**config.mk**
```make
export PLATFORM = asap7
export DESIGN_NAME = vendor_input
export DESIGN_NICKNAME = d
export VERILOG_FILES = /design/src/rtl/vendor_input.sv
export SDC_FILE = /design/constraint.sdc
export NUM_CORES = 1
export LEC_CHECK = 0
export BUFFER_PORTS_ARGS = -buffer_cell BUFx4_ASAP7_75t_R
export CORE_MARGIN = 1.2
export CORE_UTILIZATION = 45
export CORNER = TC
export CTS_BUF_LIST = BUFx2_ASAP7_75t_R
export DETAILED_ROUTE_END_ITERATION = 16
export GPL_TIMING_DRIVEN = 0
export PLACE_DENSITY = 0.68
export SLEW_MARGIN = 20
export SYNTH_ARGS = -nofsm -noshare
export SYNTH_HDL_FRONTEND = slang
export SYNTH_SLANG_ARGS = --single-unit
```
**constraint.sdc**
```tcl
# times in ps, capacitances in fF
create_clock -name clk -period 320 [get_ports clk]
set_input_delay 16 -clock clk [delete_from_list [all_inputs] [get_ports clk]]
set_output_delay 16 -clock clk [all_outputs]
set_load 2 [all_outputs]
```
**src/rtl/vendor_input.sv**
```systemverilog
// vendor_input: input conditioner in front of the vending-machine FSM.
//
// Debounces the three raw button lines (coin, coffee, sprite), turns each
// accepted press into a pending request, and serialises the requests into
// single-cycle pulses with fixed priority c > f > p. This guarantees the FSM
// sees at most one request per clock.
//
// Parameters
//   DB_CYCLES  consecutive differing samples needed to accept a new level
//              (legal range 1..255)
//
// Ports
//   clk        sole clock, rising edge
//   reset      synchronous, active-low reset
//   btn_c      raw coin line, active-high, may bounce
//   btn_f      raw coffee-select line, active-high, may bounce
//   btn_p      raw sprite-select line, active-high, may bounce
//   c, f, p    registered one-cycle request pulses (at most one high)
//   pend       registered pending-request bits {p,f,c}
//   busy       OR of pend
//
// Build option
//   VENDOR_INPUT_SYNC_EN  when defined, each btn_* passes through a two-flop
//                         synchroniser ahead of the debouncer (+2 cycles of
//                         latency). Leave it undefined only when the buttons
//                         are already synchronous to clk.

module vendor_input #(
   parameter int unsigned DB_CYCLES = 4
) (
   input  logic       clk,
   input  logic       reset,
   input  logic       btn_c,
   input  logic       btn_f,
   input  logic       btn_p,
   output logic       c,
   output logic       f,
   output logic       p,
   output logic [2:0] pend,
   output logic       busy
);

   // Terminal count: the sample that makes DB_CYCLES consecutive differing
   // samples is the one that is accepted.
   localparam logic [7:0] TC = 8'(DB_CYCLES - 1);

   logic [2:0] w_raw;
   logic [2:0] w_in;
   logic [2:0] w_accept;
   logic [2:0] w_press;
   logic [2:0] w_grant;

   logic [2:0] r_s;
   logic [7:0] r_cnt [3];
   logic [2:0] r_pend;
   logic [2:0] r_pulse;

   // Bit order {p,f,c} throughout, so index 0 is the highest priority.
   assign w_raw = {btn_p, btn_f, btn_c};

`ifdef VENDOR_INPUT_SYNC_EN
   logic [2:0] r_sync1;
   logic [2:0] r_sync2;

   always_ff @(posedge clk) begin
      if (!reset) begin
         r_sync1 <= '0;
         r_sync2 <= '0;
      end else begin
         r_sync1 <= w_raw;
         r_sync2 <= r_sync1;
      end
   end

   assign w_in = r_sync2;
`else
   assign w_in = w_raw;
`endif

   always_comb begin
      w_accept = '0;
      w_press  = '0;
      for (int i = 0; i < 3; i++) begin
         w_accept[i] = (w_in[i] != r_s[i]) && (r_cnt[i] == TC);
         // Only a 0->1 accept is a press; releases set nothing.
         w_press[i]  = w_accept[i] & w_in[i];
      end
   end

   // Fixed-priority grant from the current pending bits.
   always_comb begin
      w_grant = 3'b000;
      if (r_pend[0]) begin
         w_grant = 3'b001;
      end else if (r_pend[1]) begin
         w_grant = 3'b010;
      end else if (r_pend[2]) begin
         w_grant = 3'b100;
      end
   end

   always_ff @(posedge clk) begin
      if (!reset) begin
         r_s     <= '0;
         r_pend  <= '0;
         r_pulse <= '0;
         for (int i = 0; i < 3; i++) begin
            r_cnt[i] <= '0;
         end
      end else begin
         for (int i = 0; i < 3; i++) begin
            if (w_in[i] == r_s[i]) begin
               r_cnt[i] <= '0;
            end else if (w_accept[i]) begin
               r_s[i]   <= w_in[i];
               r_cnt[i] <= '0;
            end else begin
               r_cnt[i] <= r_cnt[i] + 8'd1;
            end
         end
         // A press landing on the edge its own bit is granted keeps the bit
         // set, so a second pulse follows. A press on an already-pending,
         // ungranted channel simply merges (dropped).
         r_pend  <= (r_pend & ~w_grant) | w_press;
         r_pulse <= w_grant;
      end
   end

   assign c    = r_pulse[0];
   assign f    = r_pulse[1];
   assign p    = r_pulse[2];
   assign pend = r_pend;
   assign busy = |r_pend;

endmodule

```
==> results of run 1 <==
==> layer usage <==
layer | wire length (microns) | global-route usage, % | share of wire [%]
M2 | 139 | 10.6 | 44
M4 | 18 | 1.91 | 5.7
M6 | 0 | 0 | 0
M5 | 7 | 1.55 | 2.2
M3 | 151 | 8.75 | 48
M7 | 0 | 0 | 0
==> final cells by class <==
type                       count  area (sq um)  area share, %
multi-input combinational     99          10.7           43.5
sequential                    33          9.62           39.2
tap                           48          1.40           5.71
timing repair buffer          12          1.20           4.88
buffer                         5         0.583           2.38
inverter                      11         0.481           1.96
clock buffer                   5         0.365           1.49
clock inverter                 3         0.204          0.832
==> metrics by stage <==
| stage | area (sq um) | setup slack, ps | total power [W] | utilization, % | std cells |
|---|---|---|---|---|---|
| floorplan | 21.4 | 112 | 0.000141 | - | 148 |
| global placement | 23.9 | 104 | 0.000144 | 54.2 | 207 |
| detailed placement | 23.9 | 102 | 0.000144 | 54.2 | 207 |
| CTS | 24.5 | 97.1 | 0.000203 | 55.6 | 216 |
| global route | 24.5 | 90.7 | 0.000207 | 55.6 | 216 |
| finish | 24.5 | 97.7 | 0.000201 | 55.6 | 216 |
==> power groups by stage <==
stage	sequential, W	combinational, W	clock, W
global placement	0.000130	0.0000141	0
finish	0.000125	0.0000144	0.0000621
detailed placement	0.000130	0.0000142	0
global route	0.000125	0.0000152	0.0000672
CTS	0.000125	0.0000145	0.0000639
floorplan	0.000130	0.0000113	0
==> state kept, by name, summed over array words and instances (netlist names) <==
name and flops:
pend 3, r_cnt 24, r_pulse 3, r_s 3
==> synthesized netlist by cell type (all sizes together) <==
cell type and count:
AND3 12, OR4 3, AND4 23, XOR2 6
NAND2 6, AND5 2, NOR2 4, INV 11
OAI21 9, BUF 5, DFFHQN 33, AOI211 3
XNOR2 3, NAND3 3, OR5 3, OA21 3
OR3 12, AND2 7
==> cells by family (layout without fill, tap and decap cells) <==
group,count (synthesis),count (layout)
AOI/OAI and AO/OA,15,15
xor gates and xnor gates,9,9
buffers and inverters,16,36
DFF,33,33
and+or+nand+nor,75,75
==> worst max-delay path, cell delays in order (launching register included) <==
cell and delay (ps):
DFFHQNx1 77, OR5x1 65, XOR2x2 41, AND3x1 24
==> worst max-delay path by stage <==
stage	to	cells after the start
detailed placement	r_cnt[0][5]	3
finish	r_cnt[0][5]	3
global route	r_cnt[0][5]	3
global placement	r_cnt[0][5]	3
CTS	r_cnt[0][5]	3
floorplan	r_cnt[1][5]	3
==> repair_timing <==
action,CTS,global route
endpoints found under the hold margin,1,0
endpoints found under the setup margin,0,0
hold buffers,1,0
gates resized for setup,0,0
==> flow_summary.ini, run 1 <==
[status]
status = finished, final reports clean

[floorplan]
die_w_microns = 9.29
die_h_microns = 9.29
fp.dieArea_sq_um = 86.3
initial_utilization_pct = 48.4
coreArea_sq_um = 44.1
num_rows = 24
io_pins = 12

[power]
switching_share_pct = 25.4
p_leak_nw = 22.0
power_density_mw_per_mm2 = 8210
p_int_w = 0.000150
p_seq_share_pct = 62.0
p_switching_w = 0.0000511
pwr-share-clk_pct = 30.9
ir_drop_uv = 1770
comb_power_share_pct = 7.2

[clock_tree]
cts_setup_buffers = 0
clk_path_buf_depth = 2
htreeDepth = 2
clock_latency_ps = 52
clk_pin_slew_ps = 34
cts_buffers = 5
cts_tree = built
cts_sinks = 33
root_buffer = BUFx2

[logic_synthesis]
yosysTopAreaCell = DFFHQNx1
synthTopCellsByArea = DFFHQNx1, AND4x1, AND3x1, OAI21x1, OR3x1
avgSynthCellArea_sq_um = 0.144
ys_warn_count = 1
synth-compound-area-share_pct = 8.81
synth_top_area_share_pct = 45.1
synth-seq-area-share_pct = 45.1
synth_comb_area_leader = simple AND/OR/NAND/NOR gates
synthCells = 148
yosys.area_share.simple_pct = 34.4
synthAdderAreaFrac_pct = 0
syn_nets = 153
yosys.area_share.xor_xnor_pct = 6.76
synth_cell_type_count = 20
syn-cell-area_sq_um = 21.4
ys_ff_latch = 33

[setup_path]
end_kind = flip-flop
rrSetupSlack_ps = 98
critical_path.max_fanout = 6
cp.arrival_ps = 261
crit_type = flip-flop to flip-flop
critPathLaunchType = flip-flop
timing.rr.end = r_cnt[0][5]
crit_start = r_cnt[0][1]
reg2reg_depth = 3
reg2reg_from = r_cnt[0][1]
critPathRequiredTime_ps = 359

[drt]
first_pass_iters = 3
ant_nets = 0
drt-total-wl_microns = 317
via_per_inst = 6.28
num_vias = 1356
remaining_drc_errors = 0
drt_iter0_markers = 18
wire_per_inst_microns = 1.47

[global_routing]
grt_overflow = 0
grtUsageTotal_pct = 4.69
grt_pass1_wl_microns = 536
grt_pass1_vias = 1260
grt_start_max_net_pins = 12

[sta]
worst_slew_pin_slew_ps = 75.7
layout_min_cycle_time_ps = 222
tns_ps = 0
grt_setup_unrepaired = false
maxSlewViolCount = 0
fmaxAchievable_mhz = 4500
skew_ps = 4.51
hold_viol = 0
relSlewSlack_pct = 76.4
holdWs_ps = 10.9
fin_crit_sh_pct = 69.5
setup_viol = 0

[cells_and_area]
layout_common_cells = DFFHQNx1, AND4x1, OR3x1, AND3x1
area_growth_pct = 14.8
fillers = 224
antennaDiodeCount = 0
drive_gt1_share_pct = 28.0
layout_commonest_cell = DFFHQNx1
num-nets-final = 172

[min_path]
hold_path_depth = 3
min_from = btn_p
hold_path_end = pend[2]
min_path_type = primary input to flip-flop

[placement]
port_buffers = 11
post-dp-hpwl_microns = 233
gp_congestion = 0.496

[job]
cap_violations = 0
No activity file was read; power rests on OpenSTA's default activity.
==> run 2, diff against run 1 <==
ABC_AREA = 1   (was unset)
clock period = 230 ps   (was 320 ps; I/O delays follow)
==> flow_summary.ini, run 2 <==
[floorplan]
num_rows = 26
fp.dieArea_sq_um = 95.3
initial_utilization_pct = 47.6
io_pins = 12
coreArea_sq_um = 51.2
die_w_microns = 9.76
die_h_microns = 9.76

[sta]
fmaxAchievable_mhz = 4610
fin_crit_sh_pct = 94.3
setup_viol = 0
layout_min_cycle_time_ps = 217
skew_ps = 5.40
hold_viol = 0
layout_setup_ws_ps = 13.2
maxSlewViolCount = 0
tns_ps = 0
worst_slew_pin_slew_ps = 57.5
relSlewSlack_pct = 82.0
grt_setup_unrepaired = false

[power]
p_int_w = 0.000210
power_density_mw_per_mm2 = 10200
pwr-share-clk_pct = 30.9
total_power_w = 0.000281
p_switching_w = 0.0000716
p_seq_share_pct = 61.6
comb_power_share_pct = 7.5
switching_share_pct = 25.4
p_leak_nw = 23.8
ir_drop_uv = 2620

[global_routing]
grt_pass1_wl_microns = 568
grt_pass1_vias = 1375
grt_overflow = 0
grtUsageTotal_pct = 4.41
grt_start_max_net_pins = 11

[drt]
remaining_drc_errors = 0
first_pass_iters = 4
wire_per_inst_microns = 1.26
ant_nets = 0
num_vias = 1339
drt_iter0_markers = 6
via_per_inst = 5.33
drt-total-wl_microns = 316

[placement]
post-dp-hpwl_microns = 253
place_ws_ps = 14.1
port_buffers = 10
gp_congestion = 0.547

[cells_and_area]
layout_commonest_cell = DFFHQNx1
layout_common_cells = DFFHQNx1, NOR2x1, INVx1, AND2x2
top_register = r_cnt
num-nets-final = 203
antennaDiodeCount = 0
final_core_util_pct = 54.1
drive_gt1_share_pct = 31.2
fillers = 253
area_growth_pct = 13.6
largest_reg_flops = 24

[logic_synthesis]
synthCells = 178
avgSynthCellArea_sq_um = 0.137
synth_cell_type_count = 25
syn_nets = 183
synth_common_cells = DFFHQNx1, NOR2x1, INVx1
synthTopCellsByArea = DFFHQNx1, NOR2x1, NAND3x1, NOR3x1, AND2x2
synth-main-ff-cell = DFFHQNx1
ys_ff_latch = 33
yosysMostFrequentCell = DFFHQNx1
syn-cell-area_sq_um = 24.4
synthArstFlopShare_pct = 0
synth-seq-area-share_pct = 39.5
synth_top_area_share_pct = 39.5
ys_warn_count = 1
yosysTopAreaCell = DFFHQNx1

[clock_tree]
root_buffer = BUFx2
cts_sinks = 33
clk_path_buf_depth = 2
ctsHoldBuffers = 3
clk_pin_slew_ps = 32
cts_setup_buffers = 0
cts_tree = built
htreeDepth = 2
cts_buffers = 5
post_cts_resized = 0
clock_latency_ps = 51

[setup_path]
critical-path-slowest-cell = DFFHQNx1
cp_common_cell = NAND2x2
slowest_delay_ps = 77
cp.arrival_ps = 254
critPathLaunchType = flip-flop
critical_path.max_fanout = 6
end_kind = flip-flop
path_buf_inv = 0
critPathRequiredTime_ps = 267
reg2reg_depth = 5
crit_path_cell_trace = NOR2x2 -> AND2x2 -> NAND2x2 -> NAND2x2 -> AOI21x1
path_delay_family = simple AND/OR/NAND/NOR gates
cp.depth = 5
crit_type = flip-flop to flip-flop

[min_path]
hold_path_depth = 4
min_path_type = primary input to flip-flop

[status]
status = finished, final reports clean

[job]
cap_violations = 0
run 2: routing by layer:
layer	track usage (%)	wire length [microns]	share of wire (%)	vias to the layer above
M1	-	-	-	595
M2	9.68	140	44	704
M3	8.89	155	49	35
M4	1.72	16	5.1	5
M5	1.04	4	1.3	0
M6	0	0	0	0
M7	0	0	0	-
run 2: kinds of logic (layout without fill, tap and decap cells):
logic type / Yosys count / in the layout / synth area share (%)
DFF: 33 / 33 / 39.5
buffers and inverters: 31 / 52 / 6.88
and+or+nand+nor: 82 / 82 / 36.8
xor gates and xnor gates: 11 / 11 / 7.24
AOI/OAI and AO/OA: 21 / 21 / 9.57
run 2: worst paths after layout:
kind	start	end	slack, ps
min	btn_c	r_cnt[0][1]	2
max reg2reg	r_cnt[1][0]	r_cnt[1][7]	13
min reg2reg	pend[1]	r_pulse[1]	62
max	r_cnt[1][0]	r_cnt[1][7]	13
run 2: power groups by stage:
stage	Sequential (W)	Clock, W	Combinational, W
2_1_floorplan	0.000181	0	0.0000169
3_3_place_gp	0.000181	0	0.0000200
3_5_place_dp	0.000181	0	0.0000203
4_1_cts	0.000173	0.0000886	0.0000213
5_1_grt	0.000173	0.0000935	0.0000222
6_report	0.000173	0.0000869	0.0000211
run 2: metrics by stage:
step | hold WS, ps | area (sq um) | instances
floorplan | 20.1 | 24.4 | 178
detailed placement | 43.0 | 26.9 | 240
CTS | 0.614 | 27.7 | 251
global route | 0.978 | 27.7 | 251
global placement | 41.7 | 26.9 | 240
finish | 2.18 | 27.7 | 251
run 2: area by class of cell:
cell class,instances,area (sq um),share of cell area (%)
Multi-Input combinational cell,114,13.1,47.2
Sequential cell,33,9.62,34.7
Tap cell,52,1.52,5.47
Inverter,27,1.25,4.53
Timing Repair Buffer,13,1.24,4.47
Clock buffer,6,0.437,1.58
Buffer,4,0.423,1.53
Clock inverter,2,0.131,0.474
run 2: worst register-to-register path: cells and delay by family (launching register included):
family	cells	stage delay, ps
AOI/OAI and AO/OA	1	18
DFF	1	77
and+or+nand+nor	4	108
==> run 3, diff against run 2 <==
clock period = 245 ps   (was 230 ps; I/O delays follow)
==> flow_summary.ini, run 3 (synthesis gave the netlist of run 2 again) <==
[global_routing]
grt_overflow = 0
grt_pass1_vias = 1370
grtUsageTotal_pct = 4.37
grt_pass1_wl_microns = 563
grt_start_max_net_pins = 11

[cells_and_area]
layout_commonest_cell = DFFHQNx1
layout_common_cells = DFFHQNx1, NOR2x1, INVx1, AND2x2
drive_gt1_share_pct = 31.2
antennaDiodeCount = 0
area_growth_pct = 13.6
top_register = r_cnt
largest_reg_flops = 24
num-nets-final = 203

[placement]
port_buffers = 10
post-dp-hpwl_microns = 253
place_ws_ps = 29.1
gp_congestion = 0.547

[sta]
maxSlewViolCount = 0
relSlewSlack_pct = 82.0
layout_min_cycle_time_ps = 218
hold_viol = 0
skew_ps = 5.26
worst_slew_pin_slew_ps = 57.5
setup_viol = 0
layout_setup_ws_ps = 27.4
grt_setup_unrepaired = false
fmaxAchievable_mhz = 4600
fin_crit_sh_pct = 88.8
tns_ps = 0

[status]
status = finished, final reports clean

[setup_path]
cp.arrival_ps = 255
critical-path-slowest-cell = DFFHQNx1
crit_type = flip-flop to flip-flop
slowest_delay_ps = 77
critPathRequiredTime_ps = 282
critPathLaunchType = flip-flop
path_buf_inv = 0
crit_path_cell_trace = NOR2x2 -> AND2x2 -> NAND2x2 -> NAND2x2 -> AOI21x1
end_kind = flip-flop
path_delay_family = simple AND/OR/NAND/NOR gates
cp_common_cell = NAND2x2
critical_path.max_fanout = 6

[clock_tree]
clock_latency_ps = 51
cts_buffers = 5
cts_setup_buffers = 0
clk_pin_slew_ps = 32
clk_path_buf_depth = 2
cts_tree = built
htreeDepth = 2
cts_sinks = 33
root_buffer = BUFx2

[drt]
wire_per_inst_microns = 1.25
ant_nets = 0
remaining_drc_errors = 0
via_per_inst = 5.31
num_vias = 1334
drt_iter0_markers = 11
m4_length_microns = 17
first_pass_iters = 4
wl_m3_microns = 156
drt-total-wl_microns = 314
drt-m2-wl_microns = 136

[power]
p_leak_nw = 23.8
ir_drop_uv = 2460
total_power_w = 0.000264
power_density_mw_per_mm2 = 9530

[floorplan]
num_rows = 26
coreArea_sq_um = 51.2
initial_utilization_pct = 47.6
io_pins = 12
die_h_microns = 9.76
die_w_microns = 9.76
fp.dieArea_sq_um = 95.3

[job]
cap_violations = 0

[min_path]
min_path_type = primary input to flip-flop
run 3: cell counts in the layout (fill, tap and decap cells not counted):
No cell type changed its count.
run 3: worst paths after layout:
| path | from | cells past startpoint | slack [ps] | to |
|---|---|---|---|---|
| hold / removal | btn_c | 4 | 3 | r_cnt[0][1] |
| setup / recovery | r_cnt[1][0] | 5 | 27 | r_cnt[1][7] |
| setup reg to reg | r_cnt[1][0] | 5 | 27 | r_cnt[1][7] |
| hold reg to reg | pend[1] | 2 | 62 | r_pulse[1] |
run 3: tightest hold or removal path, delay by kind of cell:
kind | cells | cell delay [ps]
buffers and inverters | 1 | 21
AO/OA/AOI/OAI | 1 | 15
AND/OR/NAND/NOR | 2 | 20
run 3: where the power goes:
group          leakage (nW)  internal [W]  switching [W]   total, W
combinational          16.0    0.00000904      0.0000107  0.0000198
clock                 0.537     0.0000275      0.0000540  0.0000815
sequential             7.25      0.000160     0.00000231   0.000163
run 3: cell type report:
| cell class | instances | area (sq um) |
|---|---|---|
| fill | 255 | 23.5 |
| tap | 52 | 1.52 |
| clock inverter | 2 | 0.131 |
| clock buffer | 6 | 0.437 |
| sequential | 33 | 9.62 |
| timing repair buffer | 13 | 1.24 |
| buffer | 4 | 0.423 |
| multi-input combinational | 114 | 13.1 |
| inverter | 27 | 1.25 |
run 3: stage by stage:
step	hold WS [ps]	area, sq um	util, %	instances
floorplan	20.8	24.4	-	178
global placement	42.4	26.9	52.6	240
detailed placement	43.7	26.9	52.6	240
CTS	0.403	27.6	54.0	250
global route	1.94	27.7	54.1	251
finish	3.08	27.7	54.1	251
run 3: what timing repair did:
action                                 4_1_cts  5_1_grt
hold buffers                                 2        1
endpoints found under the hold margin        7        2
resized for setup                            0        0
run 3: per-layer routing:
| layer | global-route usage [%] | up-vias | share of wire, % |
|---|---|---|---|
| M7 | 0 | - | 0 |
| M6 | 0 | 0 | 0 |
| M5 | 1.04 | 0 | 1.3 |
| M4 | 1.72 | 5 | 5.4 |
| M3 | 8.86 | 37 | 50 |
| M2 | 9.49 | 697 | 43 |
| M1 | - | 595 | - |
